===== config.mk =====
export PLATFORM = asap7
export DESIGN_NAME = keypad_scanner
export DESIGN_NICKNAME = d
export VERILOG_FILES = /design/src/rtl/keypad_scanner.sv
export SDC_FILE = /design/constraint.sdc
export NUM_CORES = 1
export LEC_CHECK = 0
export BUFFER_PORTS_ARGS = -buffer_cell BUFx4_ASAP7_75t_R
export CAP_MARGIN = 20
export CORE_MARGIN = 1
export CORE_UTILIZATION = 50
export CORNER = TC
export CTS_CLUSTER_SIZE = 28
export DETAILED_ROUTE_END_ITERATION = 10
export PLACE_DENSITY = 0.73
export SYNTH_ARGS = -nofsm -noshare
export SYNTH_HDL_FRONTEND = slang
export SYNTH_SLANG_ARGS = --single-unit

===== constraint.sdc =====
# times in ps, capacitances in fF
create_clock -name scan_clk -period 390 [get_ports scan_clk]
set_input_delay 39 -clock scan_clk [delete_from_list [all_inputs] [get_ports scan_clk]]
set_output_delay 39 -clock scan_clk [all_outputs]
set_load 1 [all_outputs]

===== src/rtl/keypad_scanner.sv =====
`default_nettype none
// ============================================================================
// Module      : keypad_scanner
// Description : Matrix-keypad scanner. Drives one column low at a time,
//               samples the active-low rows through a 2-flop synchroniser,
//               accumulates per-frame hit information and debounces a single
//               key code with press/release pulses and multi-key detection.
// Ports       : scan_clk    - scan clock, all state on rising edge
//               rst_n       - asynchronous active-low reset
//               row_n       - row sense lines, active-low
//               col_n       - column drives, one-cold
//               keydown     - debounced key held (level)
//               key         - accepted key code = row*COLS + col
//               press       - one-cycle pulse when a key is accepted
//               key_release - one-cycle pulse when the held key is released
//               multi       - two or more closed switches in last frame
// Revision    : 1.0 - initial release
// ============================================================================
module keypad_scanner #(
    parameter int ROWS     = 4,
    parameter int COLS     = 4,
    parameter int DWELL    = 3,
    parameter int DEBOUNCE = 3,
    localparam int KEY_W   = $clog2(ROWS * COLS)
) (
    input  logic             scan_clk,
    input  logic             rst_n,
    input  logic [ROWS-1:0]  row_n,
    output logic [COLS-1:0]  col_n,
    output logic             keydown,
    output logic [KEY_W-1:0] key,
    output logic             press,
    output logic             key_release,
    output logic             multi
);

    localparam int               c_COL_W      = $clog2(COLS);
    localparam int               c_DW_W       = $clog2(DWELL);
    localparam logic [c_COL_W-1:0] c_COL_LAST = c_COL_W'(COLS - 1);
    localparam logic [c_DW_W-1:0]  c_DW_LAST  = c_DW_W'(DWELL - 1);
    localparam logic [3:0]         c_DEB      = 4'(DEBOUNCE);

    typedef enum logic [1:0] {
        S_IDLE       = 2'd0,
        S_DB_PRESS   = 2'd1,
        S_HELD       = 2'd2,
        S_DB_RELEASE = 2'd3
    } state_t;

    // Scan counters and synchroniser
    logic [c_COL_W-1:0] r_col_idx;
    logic [c_DW_W-1:0]  r_dwell;
    logic [ROWS-1:0]    r_row_s1;
    logic [ROWS-1:0]    r_row_s2;

    // Per-frame accumulators (hit count saturates at 2)
    logic [1:0]         r_acc_hits;
    logic               r_acc_found;
    logic [KEY_W-1:0]   r_acc_code;
    logic               r_acc_seen;

    // Debounce state
    state_t             r_state;
    logic [3:0]         r_cnt;
    logic [KEY_W-1:0]   r_cand;

    logic               w_sample;
    logic               w_frame_end;
    logic [1:0]         w_col_hits;
    logic               w_col_found;
    logic [KEY_W-1:0]   w_col_code;
    logic               w_col_seen;
    logic [2:0]         w_hit_sum;
    logic [1:0]         w_frame_hits;
    logic               w_frame_found;
    logic [KEY_W-1:0]   w_frame_code;
    logic               w_frame_seen;
    logic [3:0]         w_cnt_inc;

    assign w_sample    = (r_dwell == c_DW_LAST);
    assign w_frame_end = w_sample && (r_col_idx == c_COL_LAST);
    assign w_cnt_inc   = r_cnt + 4'd1;

    // One-cold column drive decoded from the column counter
    generate
        for (genvar c = 0; c < COLS; c++) begin : g_col_drv
            assign col_n[c] = (r_col_idx != c_COL_W'(c));
        end
    endgenerate

    // Contribution of the currently driven column. Rows are walked from the
    // top down so the lowest closed row (lowest code in this column) wins.
    always_comb begin
        w_col_hits  = 2'd0;
        w_col_found = 1'b0;
        w_col_code  = '0;
        w_col_seen  = 1'b0;
        for (int r = ROWS - 1; r >= 0; r--) begin
            if (!r_row_s2[r]) begin
                w_col_found = 1'b1;
                w_col_code  = KEY_W'(r * COLS + int'(r_col_idx));
                if (KEY_W'(r * COLS + int'(r_col_idx)) == r_cand) begin
                    w_col_seen = 1'b1;
                end
                if (w_col_hits != 2'd2) begin
                    w_col_hits = w_col_hits + 2'd1;
                end
            end
        end
    end

    // Frame results including the column being sampled this cycle, so the
    // FSM sees the complete frame on the frame-end edge.
    always_comb begin
        w_hit_sum     = {1'b0, r_acc_hits} + {1'b0, w_col_hits};
        w_frame_hits  = (w_hit_sum >= 3'd2) ? 2'd2 : w_hit_sum[1:0];
        w_frame_found = r_acc_found | w_col_found;
        w_frame_seen  = r_acc_seen | w_col_seen;
        if (r_acc_found && (!w_col_found || (r_acc_code < w_col_code))) begin
            w_frame_code = r_acc_code;
        end else begin
            w_frame_code = w_col_code;
        end
    end

    // Scan counters, synchroniser and frame accumulators
    always_ff @(posedge scan_clk or negedge rst_n) begin
        if (!rst_n) begin
            r_col_idx   <= '0;
            r_dwell     <= '0;
            r_row_s1    <= '1;
            r_row_s2    <= '1;
            r_acc_hits  <= 2'd0;
            r_acc_found <= 1'b0;
            r_acc_code  <= '0;
            r_acc_seen  <= 1'b0;
        end else begin
            r_row_s1 <= row_n;
            r_row_s2 <= r_row_s1;

            if (w_sample) begin
                r_dwell   <= '0;
                r_col_idx <= (r_col_idx == c_COL_LAST) ? '0 : r_col_idx + 1'b1;
            end else begin
                r_dwell <= r_dwell + 1'b1;
            end

            if (w_frame_end) begin
                r_acc_hits  <= 2'd0;
                r_acc_found <= 1'b0;
                r_acc_code  <= '0;
                r_acc_seen  <= 1'b0;
            end else if (w_sample) begin
                r_acc_hits  <= w_frame_hits;
                r_acc_found <= w_frame_found;
                r_acc_code  <= w_frame_code;
                r_acc_seen  <= w_frame_seen;
            end
        end
    end

    // Debounce FSM with registered outputs, evaluated once per frame
    always_ff @(posedge scan_clk or negedge rst_n) begin
        if (!rst_n) begin
            r_state     <= S_IDLE;
            r_cnt       <= 4'd0;
            r_cand      <= '0;
            keydown     <= 1'b0;
            key         <= '0;
            press       <= 1'b0;
            key_release <= 1'b0;
            multi       <= 1'b0;
        end else begin
            press       <= 1'b0;
            key_release <= 1'b0;
            if (w_frame_end) begin
                multi <= (w_frame_hits == 2'd2);
                case (r_state)
                    S_IDLE: begin
                        // Exactly one hit: two keys at once never start a press
                        if (w_frame_hits == 2'd1) begin
                            r_cand <= w_frame_code;
                            if (DEBOUNCE == 1) begin
                                key     <= w_frame_code;
                                keydown <= 1'b1;
                                press   <= 1'b1;
                                r_cnt   <= 4'd0;
                                r_state <= S_HELD;
                            end else begin
                                r_cnt   <= 4'd1;
                                r_state <= S_DB_PRESS;
                            end
                        end
                    end
                    S_DB_PRESS: begin
                        if ((w_frame_hits == 2'd1) && (w_frame_code == r_cand)) begin
                            if (w_cnt_inc == c_DEB) begin
                                key     <= r_cand;
                                keydown <= 1'b1;
                                press   <= 1'b1;
                                r_cnt   <= 4'd0;
                                r_state <= S_HELD;
                            end else begin
                                r_cnt <= w_cnt_inc;
                            end
                        end else begin
                            r_cnt   <= 4'd0;
                            r_state <= S_IDLE;
                        end
                    end
                    S_HELD: begin
                        // Extra keys are ignored while the candidate stays closed
                        if (!w_frame_seen) begin
                            if (DEBOUNCE == 1) begin
                                keydown     <= 1'b0;
                                key_release <= 1'b1;
                                r_cnt       <= 4'd0;
                                r_state     <= S_IDLE;
                            end else begin
                                r_cnt   <= 4'd1;
                                r_state <= S_DB_RELEASE;
                            end
                        end
                    end
                    S_DB_RELEASE: begin
                        if (w_frame_seen) begin
                            r_cnt   <= 4'd0;
                            r_state <= S_HELD;
                        end else if (w_cnt_inc == c_DEB) begin
                            keydown     <= 1'b0;
                            key_release <= 1'b1;
                            r_cnt       <= 4'd0;
                            r_state     <= S_IDLE;
                        end else begin
                            r_cnt <= w_cnt_inc;
                        end
                    end
                    default: begin
                        r_cnt   <= 4'd0;
                        r_state <= S_IDLE;
                    end
                endcase
            end
        end
    end

endmodule
`default_nettype wire


==> key figures, run 1 <==
Global routing
  • Gr busiest metal: M2
  • Gr usage total: 7.65%
  • Residual overflow from global routing: 0
  • First-pass GRT wire length: about 1000 um
  • Vias in the first global route: 2269
  • Pin count of the biggest net entering global routing: 39
  • Grt M4 use: around 2.5%
  • M2 Track Usage GR: 16.7%
  • GR Util M3: 16.3%

Status
  • Failing checks: setup timing
  • Outcome: finished with violations

Detailed routing
  • DR pass1 iterations: 4
  • Final wirelength: 596 um
  • Initial DRC Count: 34
  • DRC: 0
  • M2 Wirelength: 213 um
  • DR WL M3: 315 um
  • Avg WL per Cell: 1.54 um
  • M4 Routed Length: 59 um
  • Avg Vias per Cell: 6.17
  • DRT antenna net count: 0
  • Vias: between 2k and 2.5k

Placement
  • Final GP Congestion: 0.529
  • Post-DP HPWL: around 460 um
  • DP Worst Slack: -22.3 ps
  • DP Area: 40.2 sq um
  • Port bufs: 17

Floorplanning
  • Core Area: 63.4 sq um
  • Initial core utilization: 52.3%
  • DIE HEIGHT: 10.1 um
  • Die Wd: 10.1 um
  • Total die area: 103 sq um
  • Io pins: 18
  • Row cnt: 29

STA
  • Final setup fails: 10
  • Endpoints failing hold: 0
  • Worst slew pin tran: 94.9 ps
  • RSZ-0062 raised after global routing: true
  • Final Slew Violations: 0
  • Clock Skew: 6.50 ps
  • Max Freq: 2.40 GHz
  • Sum Neg Setup Slack: -211 ps
  • Fin crit period: 417 ps
  • Tcrit/Tclk final: 107%
  • Rel. slew slack: 70.4%
  • Worst setup slack after layout: -27.2 ps

Power and ir drop
  • P_leak: about 0.035 uW
  • Tot Pwr: 187 uW
  • Peak supply drop: 1.45 mV
  • Pwr per Cell Area: 4470 nW/um^2

Finish
  • Final non-filler cell area: 41.8 sq um
  • # diodes: 0
  • Util after Layout: roughly 66%
  • Layout cell share with drive strength beyond 1: 38.4%
  • # nets final: 333
  • Area Overhead vs Synth: 26.0%

Setup path
  • Critical Path End Type: flip-flop
  • FF-to-FF setup slack: -27 ps
  • Start of the worst register-to-register path: r_acc_code[2]
  • Critical path required time: 428 ps
  • R2R depth: 9
  • Kind of critical path: flip-flop to flip-flop
  • Critical-path maximum fanout: 6
  • Worst EP arrival: 455 ps
  • Reg-to-reg critical path endpoint: r_cnt[2]
  • Startpoint Class: flip-flop

Yosys
  • Top_reg_cell synth: DFFASRHQNx1
  • Most frequent cells after synthesis: 38 x DFFASRHQNx1, 32 x INVx1, 24 x NAND2x1
  • Synth cell types: 39
  • Avg Inst Size Synth: 0.142 sq um
  • Post-synth ARST share: 100%
  • Top cell type's share of synthesized area: between 40% and 50%
  • Most frequent cell after synthesis: DFFASRHQNx1
  • Ranking of synthesized cells by area: DFFASRHQNx1 43%, NAND2x1 6.3%, INVx1 4.2%
  • Cells after Synth: ~230
  • Sequential share of the synthesized area: between 40% and 50%
  • Synth Warn #: 1
  • Post-Synthesis Cell Area: between 30 and 40 sq um
  • Post-synthesis register bit count: 38
  • Post-synth top area cell: DFFASRHQNx1

Min path
  • Hold Crit Class: primary input to asynchronous set/reset pin

Clocking
  • CTS Buffer Depth: 2
  • Total CTS buffers: 5
  • CTS root buffer: BUFx2
  • Clock latency on the worst-skew pair: about 56 ps
  • CTS H-tree depth: 2
  • CTS tree: done
  • Clock sinks: 38
  • Clock Pin Slew Worst Setup and Hold Paths: approximately 41 ps

Job
  • MaxCap Viol Count: 0
## state kept, by name, summed over array words and instances, names as in the netlist, 2 cells and up
register,count
key,4
r_acc_code,4
r_cand,4
r_cnt,4
r_row_s1,4
r_row_s2,4
r_acc_hits,2
r_col_idx,2
r_dwell,2
r_state,2
## worst max-delay path, cell delays in order (launching register included)
cell and delay (ps):
DFFASRHQNx1 87, OR5x1 53, AO21x1 26, AO221x2 45, AO221x2 46, AO31x2 23, AOI211x1 29, AND3x1 35
OA211x2 28, OA211x2 26
## layout make-up
class | count | area (sq um)
Multi-Input combinational cell | 148 | 16.0
Tap cell | 58 | 1.69
Fill cell | 353 | 21.6
Clock inverter | 2 | 0.204
Tie cell | 38 | 1.66
Timing Repair Buffer | 64 | 5.89
Clock buffer | 6 | 0.539
Inverter | 32 | 1.41
Sequential cell | 38 | 14.4
## repair_timing
action | in CTS | in global routing
resized for setup | 1 | 2
cloned | 0 | 0
endpoints found under the setup margin | 10 | 14
setup buffers | 1 | 0
pin swaps | 7 | 9
hold buffers | 5 | 4
hold endpoints to repair | 34 | 4
## layer usage
| metal | share of wire [%] | vias to the layer above |
|---|---|---|
| M1 | - | 940 |
| M2 | 36 | 1300 |
| M3 | 53 | 131 |
| M4 | 9.9 | 9 |
| M5 | 1.3 | 0 |
| M6 | 0 | 0 |
| M7 | 0 | - |
## worst max-delay path by stage
stage,startpoint,cells after the start,to,slack (ps)
finish,r_acc_code[2],9,r_cnt[2],-27
global route,r_acc_code[2],11,r_cnt[2],-35
CTS,r_row_s2[0],10,r_cnt[2],-24
detailed placement,r_acc_code[2],8,key[3],-22
global placement,r_acc_code[2],9,key[3],-17
floorplan,r_row_s2[3],10,r_cnt[2],-10
## cell families after synthesis
family,share of synthesized area (%)
other cells,0.132
simple gates,21.8
buf+inv,8.36
fa+ha+maj,0.836
flops,43.4
xor+xnor,1.93
compound gates,23.5
## cell usage in the layout, fill, tap and decap left out, types with 11 or more instances in the layout
master,Yosys,layout
DFFASRHQNx1,38,38
NAND2x1,24,24
NOR2x1,11,11
BUFx3,1,35
BUFx4,0,17
OA21x2,13,13
INVx1,32,31
TIEHIx1,1,38
AO21x1,15,14
BUFx2,8,14
## power breakdown
part	total, uW	leakage (uW)	switching (uW)	internal (uW)
registers	78.3	0.00584	3.23	75.1
logic	40.7	0.0283	21.1	19.6
clock network	67.7	0.000836	43.0	24.8
## through the flow
stage	instances	hold WS (ps)
2_1_floorplan	270	12.3
3_3_place_gp	368	46.7
3_5_place_dp	368	47.5
4_1_cts	382	0.682
5_1_grt	386	8.49
6_report	386	8.75
(Power assumes the default switching activity.)
==> run 2: changes to the inputs <==
--- a/config.mk
+++ b/config.mk
@@ -13,6 +13,7 @@
 export CTS_CLUSTER_SIZE = 28
 export DETAILED_ROUTE_END_ITERATION = 10
 export PLACE_DENSITY = 0.73
+export SETUP_SLACK_MARGIN = 50.0
 export SYNTH_ARGS = -nofsm -noshare
 export SYNTH_HDL_FRONTEND = slang
 export SYNTH_SLANG_ARGS = --single-unit
==> run 2 against run 1 <==
  * Worst setup slack better by 6.4 ps
  * Non-clock buffer count is 12 higher
  * Register-to-register slack better by 6 ps
  * Power is 4.3% higher
  * The run still ends with setup timing unresolved
  * Global-route usage is 0.20 points lower
  * Routed wire length is 1.2% lower
  * Clock power is 9.3% higher
  * Critical path depth is 1 higher
  * Largest cell class unchanged
  * Clock skew is 1.1 ps lower
==> key figures, run 2 (synthesized netlist as in run 1, its figures left out) <==
Status
  • Outcome: finished with violations
  • Failing checks: setup timing

Clocking
  • CTS Buffer Depth: 2
  • Clock sinks: 38
  • CTS tree: done
  • Total CTS buffers: 5
  • CTS root buffer: BUFx2
  • CTS H-tree depth: 2
  • Clock latency on the worst-skew pair: between 50 and 60 ps
  • Clock Pin Slew Worst Setup and Hold Paths: 38 ps

Setup path
  • FF-to-FF setup slack: -21 ps
  • Critical path's slowest cell: DFFASRHQNx1
  • Startpoint Class: flip-flop
  • Critical path required time: 428 ps
  • Setup crit start: r_acc_code[2]
  • CP endpoint: r_cnt[2]
  • Worst-path cell chain: NAND2x1, OA33x2, AO21x1, AO221x2, AO22x1, OA211x2, AOI211x1, AND3x1, OA211x2, OA211x2
  • Largest stage delay on the critical path: ~86 ps
  • Critical-path maximum fanout: 6
  • Kind of critical path: flip-flop to flip-flop
  • R2R depth: 10
  • Reg-to-reg critical path endpoint: r_cnt[2]
  • Critical Path End Type: flip-flop
  • Start of the worst register-to-register path: r_acc_code[2]
  • Most frequent CP cell: OA211x2
  • Worst EP arrival: 449 ps

Global routing
  • Vias in the first global route: roughly 2.2k
  • GR Util M3: 15.0%
  • Grt M4 use: 2.07%
  • Residual overflow from global routing: 0
  • First-pass GRT wire length: 973 um
  • Gr busiest metal: M2
  • Gr usage total: 7.45%
  • M2 Track Usage GR: 17.4%
  • Pin count of the biggest net entering global routing: 39

Finish
  • # nets final: 345
  • Most common cell after layout, fill and taps aside: BUFx3
  • # fillers: between 300 and 400
  • Layout cell share with drive strength beyond 1: between 40% and 50%
  • Footprint of the multi-input gates: 16.1 sq um
  • Register area: about 14 sq um
  • # diodes: 0
  • Area Overhead vs Synth: 29.6%
  • Most frequent cells in the layout: 48 x BUFx3, 38 x DFFASRHQNx1, 38 x TIEHIx1

STA
  • Sum Neg Setup Slack: -158 ps
  • Worst setup slack after layout: -20.8 ps
  • Worst slew pin tran: 94.3 ps
  • Rel. slew slack: 70.5%
  • Final setup fails: 11
  • Final Slew Violations: 0
  • Max Freq: ~2.4 GHz
  • Fin crit period: about 400 ps
  • Endpoints failing hold: 0
  • Tcrit/Tclk final: 105%
  • Clock Skew: about 5.4 ps
  • Min Hold Slack: 10.6 ps
  • RSZ-0062 raised after global routing: true

Placement
  • Final GP Congestion: 0.552
  • Post-DP HPWL: 434 um
  • Port bufs: 17
  • DP Worst Slack: -23.4 ps

Detailed routing
  • DRC: 0
  • Final wirelength: 589 um
  • DR pass1 iterations: 4
  • Vias: 2436
  • Avg Vias per Cell: 6.12
  • Avg WL per Cell: 1.48 um
  • Initial DRC Count: 53
  • DRT antenna net count: 0

Job
  • MaxCap Viol Count: 0

Min path
  • Hold Crit Class: primary input to asynchronous set/reset pin

Floorplanning
  • DIE HEIGHT: 10.1 um
  • Total die area: 103 sq um
  • Initial core utilization: 52.3%
  • Die Wd: about 10 um
  • Io pins: 18
  • Core Area: 63.4 sq um
  • Row cnt: 29

Power and ir drop
  • Pwr per Cell Area: 4530 nW/um^2
  • P_leak: 0.0370 uW
  • Peak supply drop: about 1.2 mV
## run 2: layout make-up
cell class	instances	share of cell area (%)
Tap cell	58	3.93
Tie cell	38	3.87
Timing Repair Buffer	76	15.9
Inverter	32	3.29
Multi-Input combinational cell	148	37.5
Clock inverter	1	0.204
Clock buffer	7	1.73
Sequential cell	38	33.5
## run 2: how the worst min path moves through the flow
| stage | start | endpoint | slack (ps) | cells past startpoint |
|---|---|---|---|---|
| after floorplan | rst_n | r_row_s1[0] | 12 | 0 |
| after global placement | r_row_s1[3] | r_row_s2[3] | 47 | 1 |
| after detailed placement | r_row_s1[0] | r_row_s2[0] | 47 | 1 |
| after CTS | row_n[3] | r_row_s1[3] | 1 | 2 |
| after global routing | rst_n | r_col_idx[0] | 10 | 2 |
| final | rst_n | r_col_idx[0] | 11 | 2 |
## run 2: critical path: cells and delay by family (launching register included)
family	cells	cell delay [ps]
AND/OR/NAND/NOR	2	49
AO/OA/AOI/OAI	8	259
flip-flops	1	86
## run 2: what timing repair did
item | CTS | global route
hold endpoints to repair | 30 | 4
gates resized for setup | 5 | 2
pin swaps | 14 | 10
setup buffers | 4 | 8
hold buffers | 5 | 4
endpoints found under the setup margin | 19 | 19
gates cloned | 0 | 0
## run 2: per-stage QoR
stage	instance area, sq um	instances	utilization (%)	power [uW]
floorplan	34.8	270	-	107
detailed placement	40.2	369	63.4	119
global route	43.0	398	67.8	201
CTS	41.9	386	66.1	193
global placement	40.2	369	63.4	119
finish	43.0	398	67.8	195
## run 2: metal layers
metal  up-vias  wire, um
M5           0        11
M4          10        52
M3         118       292
M6           0         0
M7           -         0
M2        1344       232
M1         964         -
## run 2: power by group
part | leakage [uW] | internal (uW) | switching [uW]
clock network | 0.000989 | 33.6 | 40.4
logic | 0.0302 | 20.9 | 21.5
registers | 0.00584 | 75.1 | 3.22
==> run 3: changes to the inputs <==
--- a/config.mk
+++ b/config.mk
@@ -13,6 +13,7 @@
 export CTS_CLUSTER_SIZE = 28
 export DETAILED_ROUTE_END_ITERATION = 10
 export PLACE_DENSITY = 0.73
+export REMOVE_ABC_BUFFERS = 1
 export SETUP_SLACK_MARGIN = 50.0
 export SYNTH_ARGS = -nofsm -noshare
 export SYNTH_HDL_FRONTEND = slang
==> run 3 against run 2 <==
  * The flow still finishes with violations (setup timing)
  * Final area fell by 1.5%
  * Sequential power is essentially flat
  * Largest cell class unchanged
  * Cell count down 1.8%
  * First-iteration DRC count is 23% lower
  * Worst setup slack gained 3.6 ps
  * Clock power down 0.8%
  * Non-clock buffer count is 7 lower
  * Routed wire length shrank 2.5%
==> key figures, run 3 (synthesized netlist as in run 1, its figures left out) <==
Status
  • Outcome: finished with violations
  • Failing checks: setup timing

Power and ir drop
  • Clk pwr share: 38.2%
  • Net Switching: 64.2 uW
  • Combinational power share: 21.0%
  • Tot Pwr: 192 uW
  • Int Power: 128 uW
  • Flop pwr share: 40.7%
  • Switching Share: 33.4%
  • P_leak: 0.0362 uW
  • Pwr per Cell Area: 4540 nW/um^2
  • Peak supply drop: 1.49 mV

Floorplanning
  • Row cnt: 29
  • Total die area: 103 sq um
  • Core Area: approximately 63 sq um
  • Io pins: 18
  • Die Wd: 10.1 um
  • DIE HEIGHT: 10.1 um
  • Initial core utilization: 52.3%

Finish
  • # nets final: 338
  • # diodes: 0
  • Footprint of the multi-input gates: 16.1 sq um
  • Register area: 14.4 sq um
  • Most frequent cells in the layout: 41 x BUFx3, 38 x DFFASRHQNx1, 38 x TIEHIx1
  • # fillers: 345
  • Layout cell share with drive strength beyond 1: between 30% and 40%
  • Area Overhead vs Synth: 27.7%
  • Most common cell after layout, fill and taps aside: BUFx3
  • Final std cells w/o fill: roughly 390
  • Util after Layout: 66.8%

STA
  • Worst slew pin tran: 98.5 ps
  • Fin crit period: 407 ps
  • Rel. slew slack: between 60% and 70%
  • Final Slew Violations: 0
  • Tcrit/Tclk final: 104%
  • Clock Skew: 6.07 ps
  • Worst setup slack after layout: -17.3 ps
  • Min Hold Slack: 9.14 ps
  • Final setup fails: 10
  • Max Freq: ~2.5 GHz
  • RSZ-0062 raised after global routing: true
  • Endpoints failing hold: 0

Setup path
  • Critical path required time: 428 ps
  • Critical-path maximum fanout: 6
  • Critical Path End Type: flip-flop
  • Startpoint Class: flip-flop
  • Kind of critical path: flip-flop to flip-flop
  • Worst EP arrival: 445 ps

Placement
  • DP Worst Slack: -13.8 ps
  • Post-DP HPWL: about 440 um
  • Placed Cells: between 300 and 400
  • Final GP Congestion: 0.541
  • Port bufs: 17

Clocking
  • Total CTS buffers: 5
  • Clock sinks: 38
  • CTS Buffer Depth: 2
  • CTS tree: done
  • Clock Pin Slew Worst Setup and Hold Paths: 37 ps
  • CTS root buffer: BUFx2
  • CTS H-tree depth: 2
  • Clock latency on the worst-skew pair: 55 ps

Global routing
  • Pin count of the biggest net entering global routing: 39
  • Residual overflow from global routing: 0
  • Gr usage total: around 7.6%
  • First-pass GRT wire length: roughly 1000 um
  • Vias in the first global route: approximately 2.2k

Detailed routing
  • Vias: 2376
  • Avg WL per Cell: 1.47 um
  • Initial DRC Count: 41
  • Avg Vias per Cell: 6.08
  • Final wirelength: 574 um
  • DR pass1 iterations: 3
  • DRC: 0
  • DRT antenna net count: 0

Job
  • MaxCap Viol Count: 0

Min path
  • Hold Crit Class: primary input to asynchronous set/reset pin
[run 3: routing by layer]
layer	wire [um]	vias up	track usage, %
M4	49	10	2.35
M6	0	0	0
M1	-	950	-
M7	0	-	0
M5	10	0	1.65
M2	215	1318	16.7
M3	298	98	16.0
[run 3: path summary, 6_finish.rpt]
check | start | end | slack [ps] | cells after the start
worst max-delay path | r_acc_code[2] | r_cnt[2] | -17 | 10
worst min-delay path | rst_n | r_acc_code[3] | 9 | 2
worst max register to register | r_acc_code[2] | r_cnt[2] | -17 | 10
min in group scan_clk | row_n[1] | r_row_s1[1] | 19 | 3
worst min register to register | r_row_s1[0] | r_row_s2[0] | 44 | 1
max in group asynchronous | rst_n | r_row_s1[0] | 324 | 2
[run 3: through the flow]
| step | area (sq um) | setup TNS (ps) |
|---|---|---|
| after CTS | 41.9 | -111 |
| after detailed placement | 40.2 | -98.8 |
| final | 42.3 | -131 |
| after floorplan | 33.4 | -395 |
| after global placement | 40.2 | -32.5 |
| after global routing | 42.3 | -242 |
[run 3: final cells by class]
| type | count | share of cell area (%) |
|---|---|---|
| clock buffers | 7 | 1.76 |
| clock inverters | 1 | 0.207 |
| inverters | 32 | 3.31 |
| multi-input cells | 148 | 38.0 |
| flip-flops and latches | 38 | 34.0 |
| well taps | 58 | 3.99 |
| tie cells | 38 | 3.93 |
| repair buffers | 69 | 14.8 |
[run 3: critical path: stages (launching register included)]
cell	delay [ps]
DFFASRHQNx1	84
NAND2x1	14
OA33x2	40
AO21x1	25
AO221x2	42
AO221x2	43
AO31x2	25
AOI211x1	29
AND3x1	34
OA211x2	28
OA211x2	26
[run 3: power by group through the flow]
| stage | Sequential (uW) | Combinational (uW) | Clock (uW) |
|---|---|---|---|
| after CTS | 78.3 | 39.5 | 75.0 |
| final | 78.3 | 40.5 | 73.4 |
| after floorplan | 82.1 | 23.6 | 0 |
| after global routing | 78.5 | 42.6 | 77.9 |
| after global placement | 80.9 | 37.4 | 0 |
| after detailed placement | 81.0 | 37.6 | 0 |
[run 3: timing repair]
action | CTS | global route
gates cloned | 0 | 0
endpoints found under the hold margin | 34 | 4
setup buffers | 5 | 1
hold buffers | 5 | 4
endpoints found under the setup margin | 18 | 19
pin swaps | 12 | 3
resized for setup | 3 | 1
